--- src/rtl/itrx_aib_phy_repair_pkg.sv ---
// Shared types and constants for the AIB repair encoder/decoder pair.
package itrx_aib_phy_repair_pkg;

    localparam int RED_W       = 45;
    localparam int SPLIT       = 23;
    localparam int TX_MIN_ONES = 2;
    localparam int MAX_ADDR    = 21;

    typedef logic [10:0] repair_word_t;

    typedef enum logic [1:0] {
        IDLE = 2'd0,
        SCAN = 2'd1,
        EVAL = 2'd2
    } dec_state_t;

    typedef struct packed {
        logic         err;
        logic         vld;
        repair_word_t nvm;
    } dec_result_t;

    // Turns the scan accumulators into the repair word.
    // TX uses one extra engaged stage, so its address is offset by TX_MIN_ONES.
    function automatic dec_result_t decode_counts(
        input logic [4:0] tx_cnt,
        input logic [4:0] rx_cnt,
        input logic       bad
    );
        dec_result_t res;
        res = '0;
        if (tx_cnt == 5'd0 && rx_cnt == 5'd0) begin
            res = '0;
        end else if (!bad && rx_cnt == 5'd0 && tx_cnt >= 5'(TX_MIN_ONES)
                     && tx_cnt <= 5'(MAX_ADDR + TX_MIN_ONES)) begin
            res.vld = 1'b1;
            res.nvm = {1'b1, 5'd0, tx_cnt - 5'(TX_MIN_ONES)};
        end else if (!bad && tx_cnt == 5'd0 && rx_cnt <= 5'(MAX_ADDR + 1)) begin
            res.vld = 1'b1;
            res.nvm = {1'b0, 5'd0, rx_cnt - 5'd1};
        end else begin
            res.err = 1'b1;
        end
        return res;
    endfunction

endpackage

--- src/rtl/itrx_aib_phy_repair_dec.sv ---
// Serial decoder from the 45-bit redun_engage vector back to the 11-bit repair word.
// Optional expected-value compare enabled by ITRX_AIB_PHY_REPAIR_DEC_CMP_EN.
module itrx_aib_phy_repair_dec #(
    parameter int unsigned MAXCH = 32'd1,
    parameter int          RED_W = itrx_aib_phy_repair_pkg::RED_W,
    parameter int          SPLIT = itrx_aib_phy_repair_pkg::SPLIT
) (
    input  logic                   clk,
    input  logic                   rst,
    input  logic                   start,
    input  logic [RED_W-1:0]       redun_engage,
`ifdef ITRX_AIB_PHY_REPAIR_DEC_CMP_EN
    input  logic [10:0]            exp_info,
    input  logic [0:0]             exp_vld,
    output logic                   mismatch,
`endif
    output logic                   busy,
    output logic                   done,
    output logic [MAXCH-1:0][10:0] repair_info_nvm,
    output logic [MAXCH-1:0]       repair_info_vld,
    output logic                   decode_err
);
    import itrx_aib_phy_repair_pkg::*;

    localparam logic [5:0] SPLIT_IDX = 6'(SPLIT);
    localparam logic [5:0] LAST_IDX  = 6'(RED_W - 1);

    dec_state_t       state_reg;
    logic [5:0]       idx_reg;
    logic [RED_W-1:0] snap_reg;
    logic [4:0]       tx_cnt_reg;
    logic [4:0]       rx_cnt_reg;
    logic             bad_reg;
    logic             tx_seen_reg;
    logic             rx_gap_reg;
    logic             pub_reg;
    logic             busy_reg;
    logic             done_reg;
    repair_word_t     nvm_reg;
    logic             vld_reg;
    logic             err_reg;
    logic             scan_bit;
    dec_result_t      dec;

    assign scan_bit = snap_reg[idx_reg];
    assign dec      = decode_counts(tx_cnt_reg, rx_cnt_reg, bad_reg);

`ifdef ITRX_AIB_PHY_REPAIR_DEC_CMP_EN
    repair_word_t exp_info_reg;
    logic         exp_vld_reg;
    logic         mismatch_reg;

    always_ff @(posedge clk or posedge rst) begin
        if (rst) begin
            exp_info_reg <= '0;
            exp_vld_reg  <= 1'b0;
            mismatch_reg <= 1'b0;
        end else if (state_reg == IDLE && !pub_reg && start) begin
            exp_info_reg <= exp_info;
            exp_vld_reg  <= exp_vld[0];
        end else if (state_reg == EVAL) begin
            mismatch_reg <= dec.err ||
                ({dec.vld, dec.nvm} != {exp_vld_reg, exp_vld_reg ? exp_info_reg : 11'd0});
        end
    end

    assign mismatch = mismatch_reg;
`endif

    always_ff @(posedge clk or posedge rst) begin
        if (rst) begin
            state_reg   <= IDLE;
            idx_reg     <= '0;
            snap_reg    <= '0;
            tx_cnt_reg  <= '0;
            rx_cnt_reg  <= '0;
            bad_reg     <= 1'b0;
            tx_seen_reg <= 1'b0;
            rx_gap_reg  <= 1'b0;
            pub_reg     <= 1'b0;
            busy_reg    <= 1'b0;
            done_reg    <= 1'b0;
            nvm_reg     <= '0;
            vld_reg     <= 1'b0;
            err_reg     <= 1'b0;
        end else begin
            done_reg <= 1'b0;
            case (state_reg)
                IDLE: begin
                    // Results landed in EVAL; this cycle only retires busy and pulses done.
                    if (pub_reg) begin
                        pub_reg  <= 1'b0;
                        busy_reg <= 1'b0;
                        done_reg <= 1'b1;
                    end else if (start) begin
                        snap_reg    <= redun_engage;
                        idx_reg     <= '0;
                        tx_cnt_reg  <= '0;
                        rx_cnt_reg  <= '0;
                        bad_reg     <= 1'b0;
                        tx_seen_reg <= 1'b0;
                        rx_gap_reg  <= 1'b0;
                        busy_reg    <= 1'b1;
                        state_reg   <= SCAN;
                    end
                end
                SCAN: begin
                    // TX ones must sit at the top of [22:0]; RX ones at the bottom of [44:23].
                    if (idx_reg < SPLIT_IDX) begin
                        if (scan_bit) begin
                            tx_cnt_reg  <= tx_cnt_reg + 5'd1;
                            tx_seen_reg <= 1'b1;
                        end else if (tx_seen_reg) begin
                            bad_reg <= 1'b1;
                        end
                    end else begin
                        if (scan_bit) begin
                            rx_cnt_reg <= rx_cnt_reg + 5'd1;
                            if (rx_gap_reg) begin
                                bad_reg <= 1'b1;
                            end
                        end else begin
                            rx_gap_reg <= 1'b1;
                        end
                    end
                    if (idx_reg == LAST_IDX) begin
                        state_reg <= EVAL;
                    end else begin
                        idx_reg <= idx_reg + 6'd1;
                    end
                end
                EVAL: begin
                    nvm_reg   <= dec.nvm;
                    vld_reg   <= dec.vld;
                    err_reg   <= dec.err;
                    pub_reg   <= 1'b1;
                    state_reg <= IDLE;
                end
                default: state_reg <= IDLE;
            endcase
        end
    end

    assign busy               = busy_reg;
    assign done               = done_reg;
    assign decode_err         = err_reg;
    assign repair_info_nvm[0] = nvm_reg;
    assign repair_info_vld[0] = vld_reg;

    generate
        for (genvar gi = 1; gi < MAXCH; gi++) begin : g_unused_ch
            assign repair_info_nvm[gi] = '0;
            assign repair_info_vld[gi] = 1'b0;
        end
    endgenerate

endmodule

--- config.mk ---
export PLATFORM = asap7
export DESIGN_NAME = itrx_aib_phy_repair_dec
export DESIGN_NICKNAME = d
export VERILOG_FILES = /design/src/rtl/itrx_aib_phy_repair_pkg.sv /design/src/rtl/itrx_aib_phy_repair_dec.sv
export SDC_FILE = /design/constraint.sdc
export NUM_CORES = 1
export LEC_CHECK = 0
export ABC_AREA = 1
export BUFFER_PORTS_ARGS = -buffer_cell BUFx3_ASAP7_75t_R
export CAP_MARGIN = 10
export CORE_MARGIN = 1.5
export CORE_UTILIZATION = 53
export CORNER = TC
export CTS_CLUSTER_SIZE = 20
export DETAILED_ROUTE_END_ITERATION = 10
export HOLD_SLACK_MARGIN = 2.0
export PLACE_DENSITY = 0.78
export RECOVER_POWER = 50
export SLEW_MARGIN = 10
export SYNTH_ARGS = -nofsm -noshare
export SYNTH_HDL_FRONTEND = slang
export SYNTH_SLANG_ARGS = --single-unit
--- constraint.sdc ---
# times in ps, capacitances in fF
create_clock -name clk -period 310 [get_ports clk]
set_input_delay 31 -clock clk [delete_from_list [all_inputs] [get_ports clk]]
set_output_delay 31 -clock clk [all_outputs]
set_load 10 [all_outputs]
Word level (Yosys, flattened, before mapping)
Cells that the tools add are included.
{"block": "totals", "register_bits": 82, "output_inout_bits": 15, "inputBits": 48, "elab_cells": 103}
{"block": "op_classes", "addsub": 5, "muxes": 42, "eq_ne": 15, "n_bitwise": 1, "n_reduce_logical": 21, "order_cmp": 5}
{"cell": "two-way mux 5 bit", "count": 6}
{"cell": "two-way mux 12 bit", "count": 2}
{"cell": "one-hot mux 5 bit (2 select lines)", "count": 2}
{"cell": "two-way mux 1 bit", "count": 18}
{"cell": "two-way mux 6 bit", "count": 3}
{"cell": "!= test 2 bit, second input constant", "count": 8}
{"cell": "AND reduction 5 bit", "count": 3}
{"cell": "two-way mux 13 bit", "count": 1}
{"cell": "!= test 3 bit, second input constant", "count": 4}
{"cell": "one-hot mux 6 bit (2 select lines)", "count": 1}
{"cell": "adder 5 x 1 -> 5 bit, second input constant", "count": 2}
{"cell": "less-or-equal comparator 5 bit, second input constant", "count": 2}
{"cell": "zero test 5 bit", "count": 2}
{"cell": "one-hot mux 1 bit (2 select lines)", "count": 4}
{"cell": "less-than comparator 6 x 7 -> 1 bit, second input constant", "count": 1}
{"cell": "AND reduction 7 bit", "count": 1}
{"cell": "adder 6 x 1 -> 6 bit, second input constant", "count": 1}
{"cell": "binary-select mux 1 bit (select 6 bit)", "count": 1}
{"cell": "== test 6 bit, second input constant", "count": 1}
{"cell": "logical AND 1 bit", "count": 6}
{"cell": "less-than comparator 6 x 5 -> 1 bit, second input constant", "count": 1}
{"cell": "two-way mux 2 bit", "count": 3}
{"cell": "AND reduction 3 bit", "count": 2}
{"cell": "nonzero test 2 bit", "count": 3}
{"cell": "other kinds (11)", "count": 11}

Logic depth before layout (Yosys ltp)
Gate-level depths: netlist of the first run.
{"block": "logic_depth", "word_depth": 6, "depth_mapped": 14}

Worst setup path before layout of the first run
No wires, ideal clock.
{"block": "synth_path", "path_type": "reg-to-reg", "startpoint": "register idx_reg[1]", "endpoint": "register tx_cnt_reg[2]", "t_arrival_ps": 293.5, "period_less_slack_ps": 321.6, "setup_time_ps": 28.1, "slack_ps": -11.6, "stages_incl_launch_ff": 14, "required_ps": 281.9, "path_cell_list": "DFFASRHQNx1 -> BUFx12f -> BUFx4f -> AOI21x1 -> OAI21x1 -> AOI21x1 -> NAND2x1 -> AOI21x1 -> NAND2x1 -> AOI21x1 -> NAND2x1 -> INVx1 -> NAND2x1 -> OAI21x1"}
{"block": "synth_between", "elab_chain_len": 4, "elab_cells_between_ends": 6, "classes_between": "order compare: 1; eq/ne: 2; mux: 2; reduce/logical: 1"}
{"item": "start: declaration", "line_no": "itrx_aib_phy_repair_dec.sv:29", "rtl": "logic [5:0] idx_reg;"}
{"item": "start signal: assignment", "line_no": "itrx_aib_phy_repair_dec.sv:129", "rtl": "idx_reg <= idx_reg + 6'd1;"}
{"item": "binary-select mux 1 bit (select 6 bit)", "line_no": "itrx_aib_phy_repair_dec.sv:45", "rtl": "assign scan_bit = snap_reg[idx_reg];"}
{"item": "two-way mux 1 bit (implied by the code)", "line_no": "itrx_aib_phy_repair_dec.sv:45"}
{"item": "!= test 2 bit (no line)"}
{"item": "AND reduction 5 bit (no line) (*)"}
{"item": "end signal: assignment", "line_no": "itrx_aib_phy_repair_dec.sv:111", "rtl": "tx_cnt_reg <= tx_cnt_reg + 5'd1;"}
{"item": "end: declaration", "line_no": "itrx_aib_phy_repair_dec.sv:31", "rtl": "logic [4:0] tx_cnt_reg;"}
Every way passes the cells marked *; elsewhere a longest branch is shown, timed or not. The select of a mux whose other input is x is not followed.
A chain may end at the register's enable or synchronous reset.

Worst setup path after layout of the first run
{"block": "layout_path", "startpoint": "register idx_reg[0]", "endpoint": "register tx_cnt_reg[4]"}
The elaborated chain is that of the path after synthesis.

==> flow_summary.ini, run 1 <==
[layout]
area_growth_pct = 33.4
layout_common_cells = BUFx2, BUFx3, DFFASRHQNx1, TIEHIx1, NOR2x1
layout_commonest_cell = BUFx2
drive_gt1_share_pct = 35.8
diodes = 0
final_util_pct = 72.4
largest_reg_flops = 45
nFillCells = 577
fin_nets = 759

[logic_synthesis]
ys_seq_elements = 77
yosysSeqAreaShare_pct = 45.4
synth_cells = 452
ys_types = 36
yosys_warnings = 1
netlist_area_um2 = 64.2
synth_area_per_cell_um2 = 0.142

[floorplan]
fp-row-count = 40
die-area_um2 = 196
die_w_um = 14.0
initial_utilization_pct = 54.3
ios = 63
core_um2 = 118
die_h_um = 14.0

[setup_path]
cpPeakStageDelay_ps = 69
criticalPathCategory = register to register
r2r-start = idx_reg[0]$_DFFE_PP0P_
r2r_end = tx_cnt_reg[4]$_DFFE_PP0P_
endpoint_kind = register
cpMostUsedCell = AOI21x1
reg2reg_depth = 12
crit_arrival_ps = 381
crit_chain = BUFx6f > BUFx6f > NOR2x1 > OAI21x1 > AOI21x1 > NOR3x1 > AOI21x1 > NAND2x1 > AOI21x1 > AOI21x1 > NAND2x1 > OAI21x1
slowest_stage = DFFASRHQNx1
r2r_slack_ps = -13
cp.required_ps = 368
cp_max_fo = 7
cp-start-kind = register

[global_routing]
grt_usage_pct = 8.17
grt_pass1_vias = 4679
grt_start_max_net_pins = 78
grt_pass1_wl_mm = 2.12
gr-total-overflow = 0

[sta]
max_freq_mhz = 3100
worst_slew_margin_rel_pct = -31.5
tightest_slew_ps = 421
finalSetupViolations = 15
fin_crit_sh_pct = 104
fin_skew_ps = 4.97
period_needed_ps = 323
slew_viol_final = 78
final_hold_viol_count = 0
rsz0062_at_grt = yes
fin_ws_ps = -12.8

[clock_tree]
clock-root-buffer = BUFx4
cts_tree = done
clockBufferDepth = 2
clk_pin_slew_ps = 24
h-tree-depth = 3
numCtsBuffers = 9
cts_sinks = 77
insertion_delay_ps = 65

[pwr]
p_per_area_nw_per_um2 = 21000
power_mw = 1.80
ir_drop_mv = 9.15
leakage_nw = 61.7

[route]
ant_nets = 0
viasPerCell = 6.14
vias = 4882
first_pass_iters = 4
wirelength_mm = 1.29
drc = 0
wire_per_inst_um = 1.62
drt-initial-drc-count = 103

[min_path]
min_path_type = input port to register
whs_endpoint = snap_reg[35]$_DFFE_PP0P_
whs_path_depth = 4
hp-start = redun_engage[35]

[placed_design]
io_buffer_count = 57
hpwl_um = 892
dp_slack_ps = -13.3
place.gp.congestion = 0.539

[job]
max_cap_viol_count = 0

[run_status]
status = complete, but fails checks
violations = max-slew violations, negative setup slack
==> per-stage QoR <==
step / instance area [um2] / std cells / setup TNS (ps) / hold slack (ps)
finish: 85.7 / 795 / -109 / 16.0
global route: 85.7 / 795 / -276 / 11.1
CTS: 84.4 / 788 / -70.7 / 2.22
detailed placement: 75.6 / 679 / -71.3 / 54.4
global placement: 75.6 / 679 / -23.8 / 54.1
floorplan: 67.7 / 532 / -35.0 / 38.9
==> cells by family (layout without fill, tap and decap cells) <==
group,count (synthesis),in the layout,synth area share (%)
AND/OR/NAND/NOR,141,141,20.0
buffers and inverters,77,260,8.62
AO/OA/AOI/OAI,147,147,23.9
other,2,82,0.136
XOR/XNOR,8,8,2.00
flip-flops,77,77,45.4
==> where the power goes <==
group	internal, mW	switching, mW	total (mW)
Combinational	0.492	0.570	1.06
Clock	0.0962	0.0996	0.196
Sequential	0.435	0.107	0.542
==> critical path, delay by kind of cell, from the launching register on <==
family | cells | cell delay [ps]
AOI/OAI and AO/OA | 6 | 116
buffers and inverters | 2 | 57
DFF | 1 | 69
and+or+nand+nor | 4 | 70
==> synthesized netlist by cell type, drive strengths merged <==
master	number	share of area [%]
OR4	4	0.64
XOR2	7	1.7
OR3	2	0.27
TIEHI	1	0.068
NOR3	2	0.50
AO221	1	0.23
INV	51	3.8
NAND2	40	5.6
AOI22	3	0.68
OR5	1	0.18
AND3	4	0.54
BUF	26	4.8
OA21	6	0.95
OA211	1	0.18
AOI21	33	6.0
TIELO	1	0.068
OR2	2	0.27
OAI21	29	5.3
AO22	5	1.0
AND2	10	1.4
XNOR2	1	0.25
DFFASRHQN	77	45
AO32	3	0.54
NOR2	75	10
NAND3	1	0.25
AO21	66	9.0
==> worst max path at each step <==
| stage | slack [ps] | end | from | cells after the start |
|---|---|---|---|---|
| finish | -13 | tx_cnt_reg[4]$_DFFE_PP0P_ | idx_reg[0]$_DFFE_PP0P_ | 12 |
| global route | -24 | tx_cnt_reg[3]$_DFFE_PP0P_ | idx_reg[0]$_DFFE_PP0P_ | 12 |
| CTS | -8 | tx_cnt_reg[3]$_DFFE_PP0P_ | idx_reg[0]$_DFFE_PP0P_ | 12 |
| detailed placement | -13 | idx_reg[5]$_DFFE_PP0P_ | idx_reg[1]$_DFFE_PP0P_ | 12 |
| global placement | -6 | idx_reg[5]$_DFFE_PP0P_ | idx_reg[1]$_DFFE_PP0P_ | 12 |
| floorplan | -10 | tx_cnt_reg[2]$_DFFE_PP0P_ | idx_reg[0]$_DFFE_PP0P_ | 13 |
==> per-layer routing <==
layer  routed length [um]  GRT usage, %
M2                    487          18.7
M3                    635          15.9
M4                    121          2.56
M5                     43          2.98
M6                      0             0
M7                      0             0
==> what timing repair did <==
| action | in CTS | in global routing |
|---|---|---|
| gates resized for setup | 5 | 15 |
| gates cloned | 1 | 1 |
| endpoints found under the hold margin | 56 | 1 |
| setup buffers | 3 | 5 |
| pin swaps | 6 | 17 |
| hold buffers | 90 | 1 |
| setup endpoints to repair | 15 | 16 |
==> area by class of cell <==
type                            count  area [um2]  area share, %
Multi-Input combinational cell    296        30.0           35.0
Sequential cell                    77        29.2           34.1
Timing Repair Buffer              193        16.3           19.0
Tie cell                           82        3.59           4.19
Inverter                           51        2.49           2.91
Tap cell                           80        2.33           2.72
Clock buffer                       13        1.57           1.84
Clock inverter                      2       0.175          0.204
Timing Repair inverter              1      0.0875          0.102
No activity file was read; power rests on OpenSTA's default activity.
==> run 2, diff against run 1 <==
--- a/config.mk
+++ b/config.mk
@@ -18,2 +18,3 @@
 export RECOVER_POWER = 50
+export REMOVE_ABC_BUFFERS = 1
 export SLEW_MARGIN = 10
--- a/constraint.sdc
+++ b/constraint.sdc
@@ -4,2 +4,2 @@
 set_output_delay 31 -clock clk [all_outputs]
-set_load 10 [all_outputs]
+set_load 0.5 [all_outputs]
==> run 2 against run 1 <==
  * The run still ends with max-slew violations, negative setup slack unresolved
  * Largest power group unchanged
  * First-iteration DRC count increased by 3.9%
  * Largest cell class unchanged
  * Clock skew decreased by 1.1 ps
  * Non-clock buffer count decreased by 7
  * Wire length decreased by 1.6%
==> flow_summary.ini, run 2 (synthesis gave the netlist of run 1 again) <==
[route]
ant_nets = 0
wirelength_mm = 1.27
wire_per_inst_um = 1.61
first_pass_iters = 3
drc = 0
vias = 4779
viasPerCell = 6.06
drt-initial-drc-count = 107

[sta]
rsz0062_at_grt = yes
finalSetupViolations = 15
fin_crit_sh_pct = 103
period_needed_ps = 320
fin_ws_ps = -9.58
max_freq_mhz = 3130
final_hold_viol_count = 0
fin_skew_ps = 3.84
tightest_slew_ps = 339
worst_slew_margin_rel_pct = -6.03
slew_viol_final = 78

[global_routing]
grt_pass1_wl_mm = 2.05
gr-total-overflow = 0
grt_usage_pct = 7.84
grt_start_max_net_pins = 78
grt_pass1_vias = 4595

[floorplan]
die_h_um = 14.0
initial_utilization_pct = 54.3
die-area_um2 = 196
ios = 63
core_um2 = 118
fp-row-count = 40
die_w_um = 14.0

[setup_path]
cp-start-kind = register
criticalPathCategory = register to register
cp_max_fo = 9
cpMostUsedCell = AOI21x1
crit_arrival_ps = 365
cpPeakStageDelay_ps = 68
endpoint_kind = register
slowest_stage = DFFASRHQNx1
cp.required_ps = 355
crit_chain = BUFx6f > INVx8 > NOR2x1 > OAI21x1 > AOI21x1 > NOR3x1 > NAND2x1 > NAND2x1 > AOI21x1 > AOI21x1 > OA21x2

[pwr]
ir_drop_mv = 9.82
p_per_area_nw_per_um2 = 20900
leakage_nw = 60.4

[layout]
final_util_pct = 71.7
layout_commonest_cell = BUFx2
nFillCells = 594
largest_reg_flops = 45
fin_nets = 752
diodes = 0
seqCellArea_um2 = 29.2
multi_input_area_um2 = 29.8
drive_gt1_share_pct = 34.9
area_growth_pct = 32.1
layout_common_cells = BUFx2, BUFx3, DFFASRHQNx1, TIEHIx1, NOR2x1
finish.instance_area_um2 = 84.9

[min_path]
min_path_type = input port to register

[clock_tree]
clock-root-buffer = BUFx4
cts_sinks = 77
h-tree-depth = 3
clockBufferDepth = 2
clk_pin_slew_ps = 23
insertion_delay_ps = 63
cts_tree = done
numCtsBuffers = 9

[placed_design]
hpwl_um = 879
place.gp.congestion = 0.544
dpl_cell_area_um2 = 75.8
io_buffer_count = 57

[job]
max_cap_viol_count = 0

[run_status]
violations = max-slew violations, negative setup slack
status = complete, but fails checks
## run 2: worst paths after layout
path,start,endpoint,slack [ps],cells past startpoint
worst max-delay path,idx_reg[0]$_DFFE_PP0P_,tx_cnt_reg[0]$_DFFE_PP0P_,-10,11
worst min register to register,busy$_DFFE_PP0P_,busy$_DFFE_PP0P_,56,1
worst max register to register,idx_reg[0]$_DFFE_PP0P_,tx_cnt_reg[0]$_DFFE_PP0P_,-10,11
max in group asynchronous,rst,snap_reg[19]$_DFFE_PP0P_,164,4
worst min-delay path,redun_engage[13],snap_reg[13]$_DFFE_PP0P_,4,3
min in group asynchronous,rst,snap_reg[9]$_DFFE_PP0P_,78,4
## run 2: metrics by stage
stage | hold WS (ps) | worst slack, ps | power (mW) | TNS (ps) | std cells
6_report | 3.69 | -9.58 | 1.78 | -83.6 | 788
3_3_place_gp | 54.1 | -2.84 | 1.50 | -12.8 | 681
2_1_floorplan | 38.9 | -333 | 1.31 | -14762 | 506
4_1_cts | 2.07 | -10.1 | 1.74 | -67.7 | 770
3_5_place_dp | 54.4 | -13.2 | 1.52 | -81.0 | 681
5_1_grt | 2.01 | -20.7 | 1.85 | -239 | 788
## run 2: where the power goes
group | total, mW | leakage [nW] | switching [mW] | internal [mW]
Combinational | 1.04 | 45.5 | 0.553 | 0.488
Clock | 0.194 | 2.13 | 0.0945 | 0.0992
Sequential | 0.541 | 12.8 | 0.106 | 0.435
## run 2: final cells by class
class                      count  share of cell area [%]
tie                           82                    4.23
timing repair inverter         1                   0.103
multi-input combinational    296                    35.1
tap                           80                    2.75
inverter                      51                    2.94
sequential                    77                    34.4
clock buffer                  15                    2.03
timing repair buffer         186                    18.5
## run 2: metal layers
layer | vias up | track usage (%) | wire length, um
M5 | 0 | 2.83 | 52
M2 | 2585 | 16.5 | 448
M1 | 1885 | - | -
M3 | 266 | 16.8 | 662
M7 | - | 0 | 0
M6 | 0 | 0 | 0
M4 | 43 | 2.09 | 104
## run 2: critical path, delay by kind of cell (launching register included)
| kind | cells | cell delay [ps] |
|---|---|---|
| buffers and inverters | 2 | 46 |
| and+or+nand+nor | 4 | 63 |
| AOI/OAI and AO/OA | 5 | 121 |
| DFF | 1 | 68 |
## run 2: timing repair
| action | in CTS | in global routing |
|---|---|---|
| cloned | 0 | 2 |
| pin swaps | 5 | 6 |
| endpoints found under the setup margin | 15 | 16 |
| setup buffers | 2 | 0 |
| hold endpoints to repair | 45 | 17 |
| resized for setup | 1 | 10 |
| hold buffers | 72 | 16 |
==> run 3, diff against run 2 <==
Settings changed: CORE_UTILIZATION 53 to 60, MAX_ROUTING_LAYER from default to M5, PLACE_DENSITY 0.78 to 0.84.
Clock period 310 ps to 410 ps, I/O delays scaled along.
==> run 3 against run 2 <==
  * The run now ends clean
  * Die area down 9.2%
  * Setup slack improved by 53 ps
  * Final cell count is 5.5% lower
  * Register-to-register slack gained 53 ps
  * Via count shrank 3.1%
  * Flip-flop and latch count is the same
  * Critical endpoint is now rx_cnt_reg[0]$_DFFE_PP0P_
  * Non-clock buffer count decreased by 37
  * Clock skew grew 3.3 ps
  * Utilization up 6.2 points
  * Clock power decreased by 29%
  * Total power shrank 32%
==> flow_summary.ini, run 3 (synthesis gave the netlist of run 1 again) <==
[route]
drc = 0
ant_nets = 0
wirelength_mm = 1.23
vias = 4630
wire_per_inst_um = 1.65
first_pass_iters = 2
drt-initial-drc-count = 119
viasPerCell = 6.21

[clock_tree]
h-tree-depth = 3
insertion_delay_ps = 66
cts_sinks = 77
cts_tree = done
clock-root-buffer = BUFx2
clockBufferDepth = 2
clk_pin_slew_ps = 34
ctsResizeCount = 0
numCtsBuffers = 9

[floorplan]
die-area_um2 = 178
die_w_um = 13.3
initial_utilization_pct = 62.3
die_h_um = 13.3
fp-row-count = 37
core_um2 = 103
ios = 63

[placed_design]
io_buffer_count = 57
dp_slack_ps = 54.3
place.gp.congestion = 0.615
hpwl_um = 838
place_inst = 645

[global_routing]
gr-total-overflow = 0
grt_usage_pct = 10.8
grt_pass1_vias = 4344
grt_pass1_wl_mm = 1.97
grt_start_max_net_pins = 43

[setup_path]
reg2reg_depth = 9
cp-start-kind = register
cp.required_ps = 455
crit_arrival_ps = 412
criticalPathCategory = register to register
r2r-start = idx_reg[0]$_DFFE_PP0P_
endpoint_kind = register
setup.worst_path.end = rx_cnt_reg[0]$_DFFE_PP0P_
cp_max_fo = 22
r2r_slack_ps = 43
r2r_end = rx_cnt_reg[0]$_DFFE_PP0P_
cp-startpoint = idx_reg[0]$_DFFE_PP0P_

[sta]
fin_ws_ps = 43.2
slew_viol_final = 0
tightest_slew_ps = 294
worst_slew_margin_rel_pct = 7.97
fin_crit_sh_pct = 89.5
max_freq_mhz = 2730
finalSetupViolations = 0
period_needed_ps = 367
final_hold_viol_count = 0
fin_skew_ps = 7.12
rsz0062_at_grt = no

[layout]
fin_nets = 714
area_growth_pct = 24.9
layout_common_cells = BUFx2, DFFASRHQNx1, TIEHIx1
drive_gt1_share_pct = 30.0
layout_commonest_cell = BUFx2
fin_cells = 745
diodes = 0
final_util_pct = 77.9
largest_reg_flops = 45
nFillCells = 498

[pwr]
ir_drop_mv = 6.01
leakage_nw = 53.4
p_per_area_nw_per_um2 = 15100

[min_path]
whs_path_depth = 3
min_path_type = input port to register

[job]
max_cap_viol_count = 0

[run_status]
status = completed
[run 3: cell count changes in the layout (fill, tap and decap cells not counted), sizes merged]
cell | previous run | this run
BUF | 201 | 163
INV | 52 | 53
[run 3: critical path: stages (launching register included)]
cell,delay [ps]
DFFASRHQNx1,70
BUFx6f,36
NOR2x1,35
AO21x1,32
AO21x1,28
AND2x2,25
NOR2x1,17
AO21x1,60
NAND2x1,22
OAI21x1,12
[run 3: metrics by stage]
step	TNS [ps]	power (mW)	hold WS (ps)	cell area [um2]
2_1_floorplan	-8162	0.993	48.9	64.7
3_3_place_gp	0	1.05	55.9	72.6
3_5_place_dp	0	1.06	57.8	72.6
4_1_cts	0	1.20	2.12	77.9
5_1_grt	0	1.26	1.54	80.2
6_report	0	1.21	7.14	80.2
[run 3: metal layers]
metal	share of wire (%)	up-vias	track usage (%)	routed length, um
M1	-	1810	-	-
M2	35	2515	18.5	436
M3	52	268	16.8	637
M4	9.4	37	2.46	115
M5	3.3	0	2.51	40
M6	0	0	-	0
M7	0	-	-	0
[run 3: where the power goes]
group	internal, mW	total (mW)	switching, mW	leakage (nW)
Combinational	0.281	0.656	0.375	38.7
Sequential	0.327	0.417	0.0891	12.8
Clock	0.0629	0.138	0.0753	1.93
Total	0.672	1.21	0.539	53.4
[run 3: layout make-up]
type | instances | area [um2] | share of cell area, %
multi-input cells | 296 | 29.4 | 36.7
flip-flops and latches | 77 | 29.2 | 36.4
repair buffers | 149 | 11.8 | 14.7
tie cells | 82 | 3.59 | 4.47
inverters | 51 | 2.46 | 3.07
well taps | 74 | 2.16 | 2.69
clock buffers | 14 | 1.49 | 1.85
clock inverters | 2 | 0.146 | 0.182
[run 3: repair_timing]
item,4_1_cts,5_1_grt
hold endpoints to repair,49,34
endpoints found under the setup margin,0,0
hold buffers,50,34
setup buffers,0,0
[run 3: worst min-delay path by stage]
stage	startpoint	to	slack, ps
floorplan	redun_engage[23]	snap_reg[23]$_DFFE_PP0P_	49
global placement	rx_gap_reg$_DFFE_PP0P_	rx_gap_reg$_DFFE_PP0P_	56
detailed placement	rx_gap_reg$_DFFE_PP0P_	rx_gap_reg$_DFFE_PP0P_	58
CTS	redun_engage[23]	snap_reg[23]$_DFFE_PP0P_	2
global route	redun_engage[33]	snap_reg[33]$_DFFE_PP0P_	2
finish	redun_engage[0]	snap_reg[0]$_DFFE_PP0P_	7
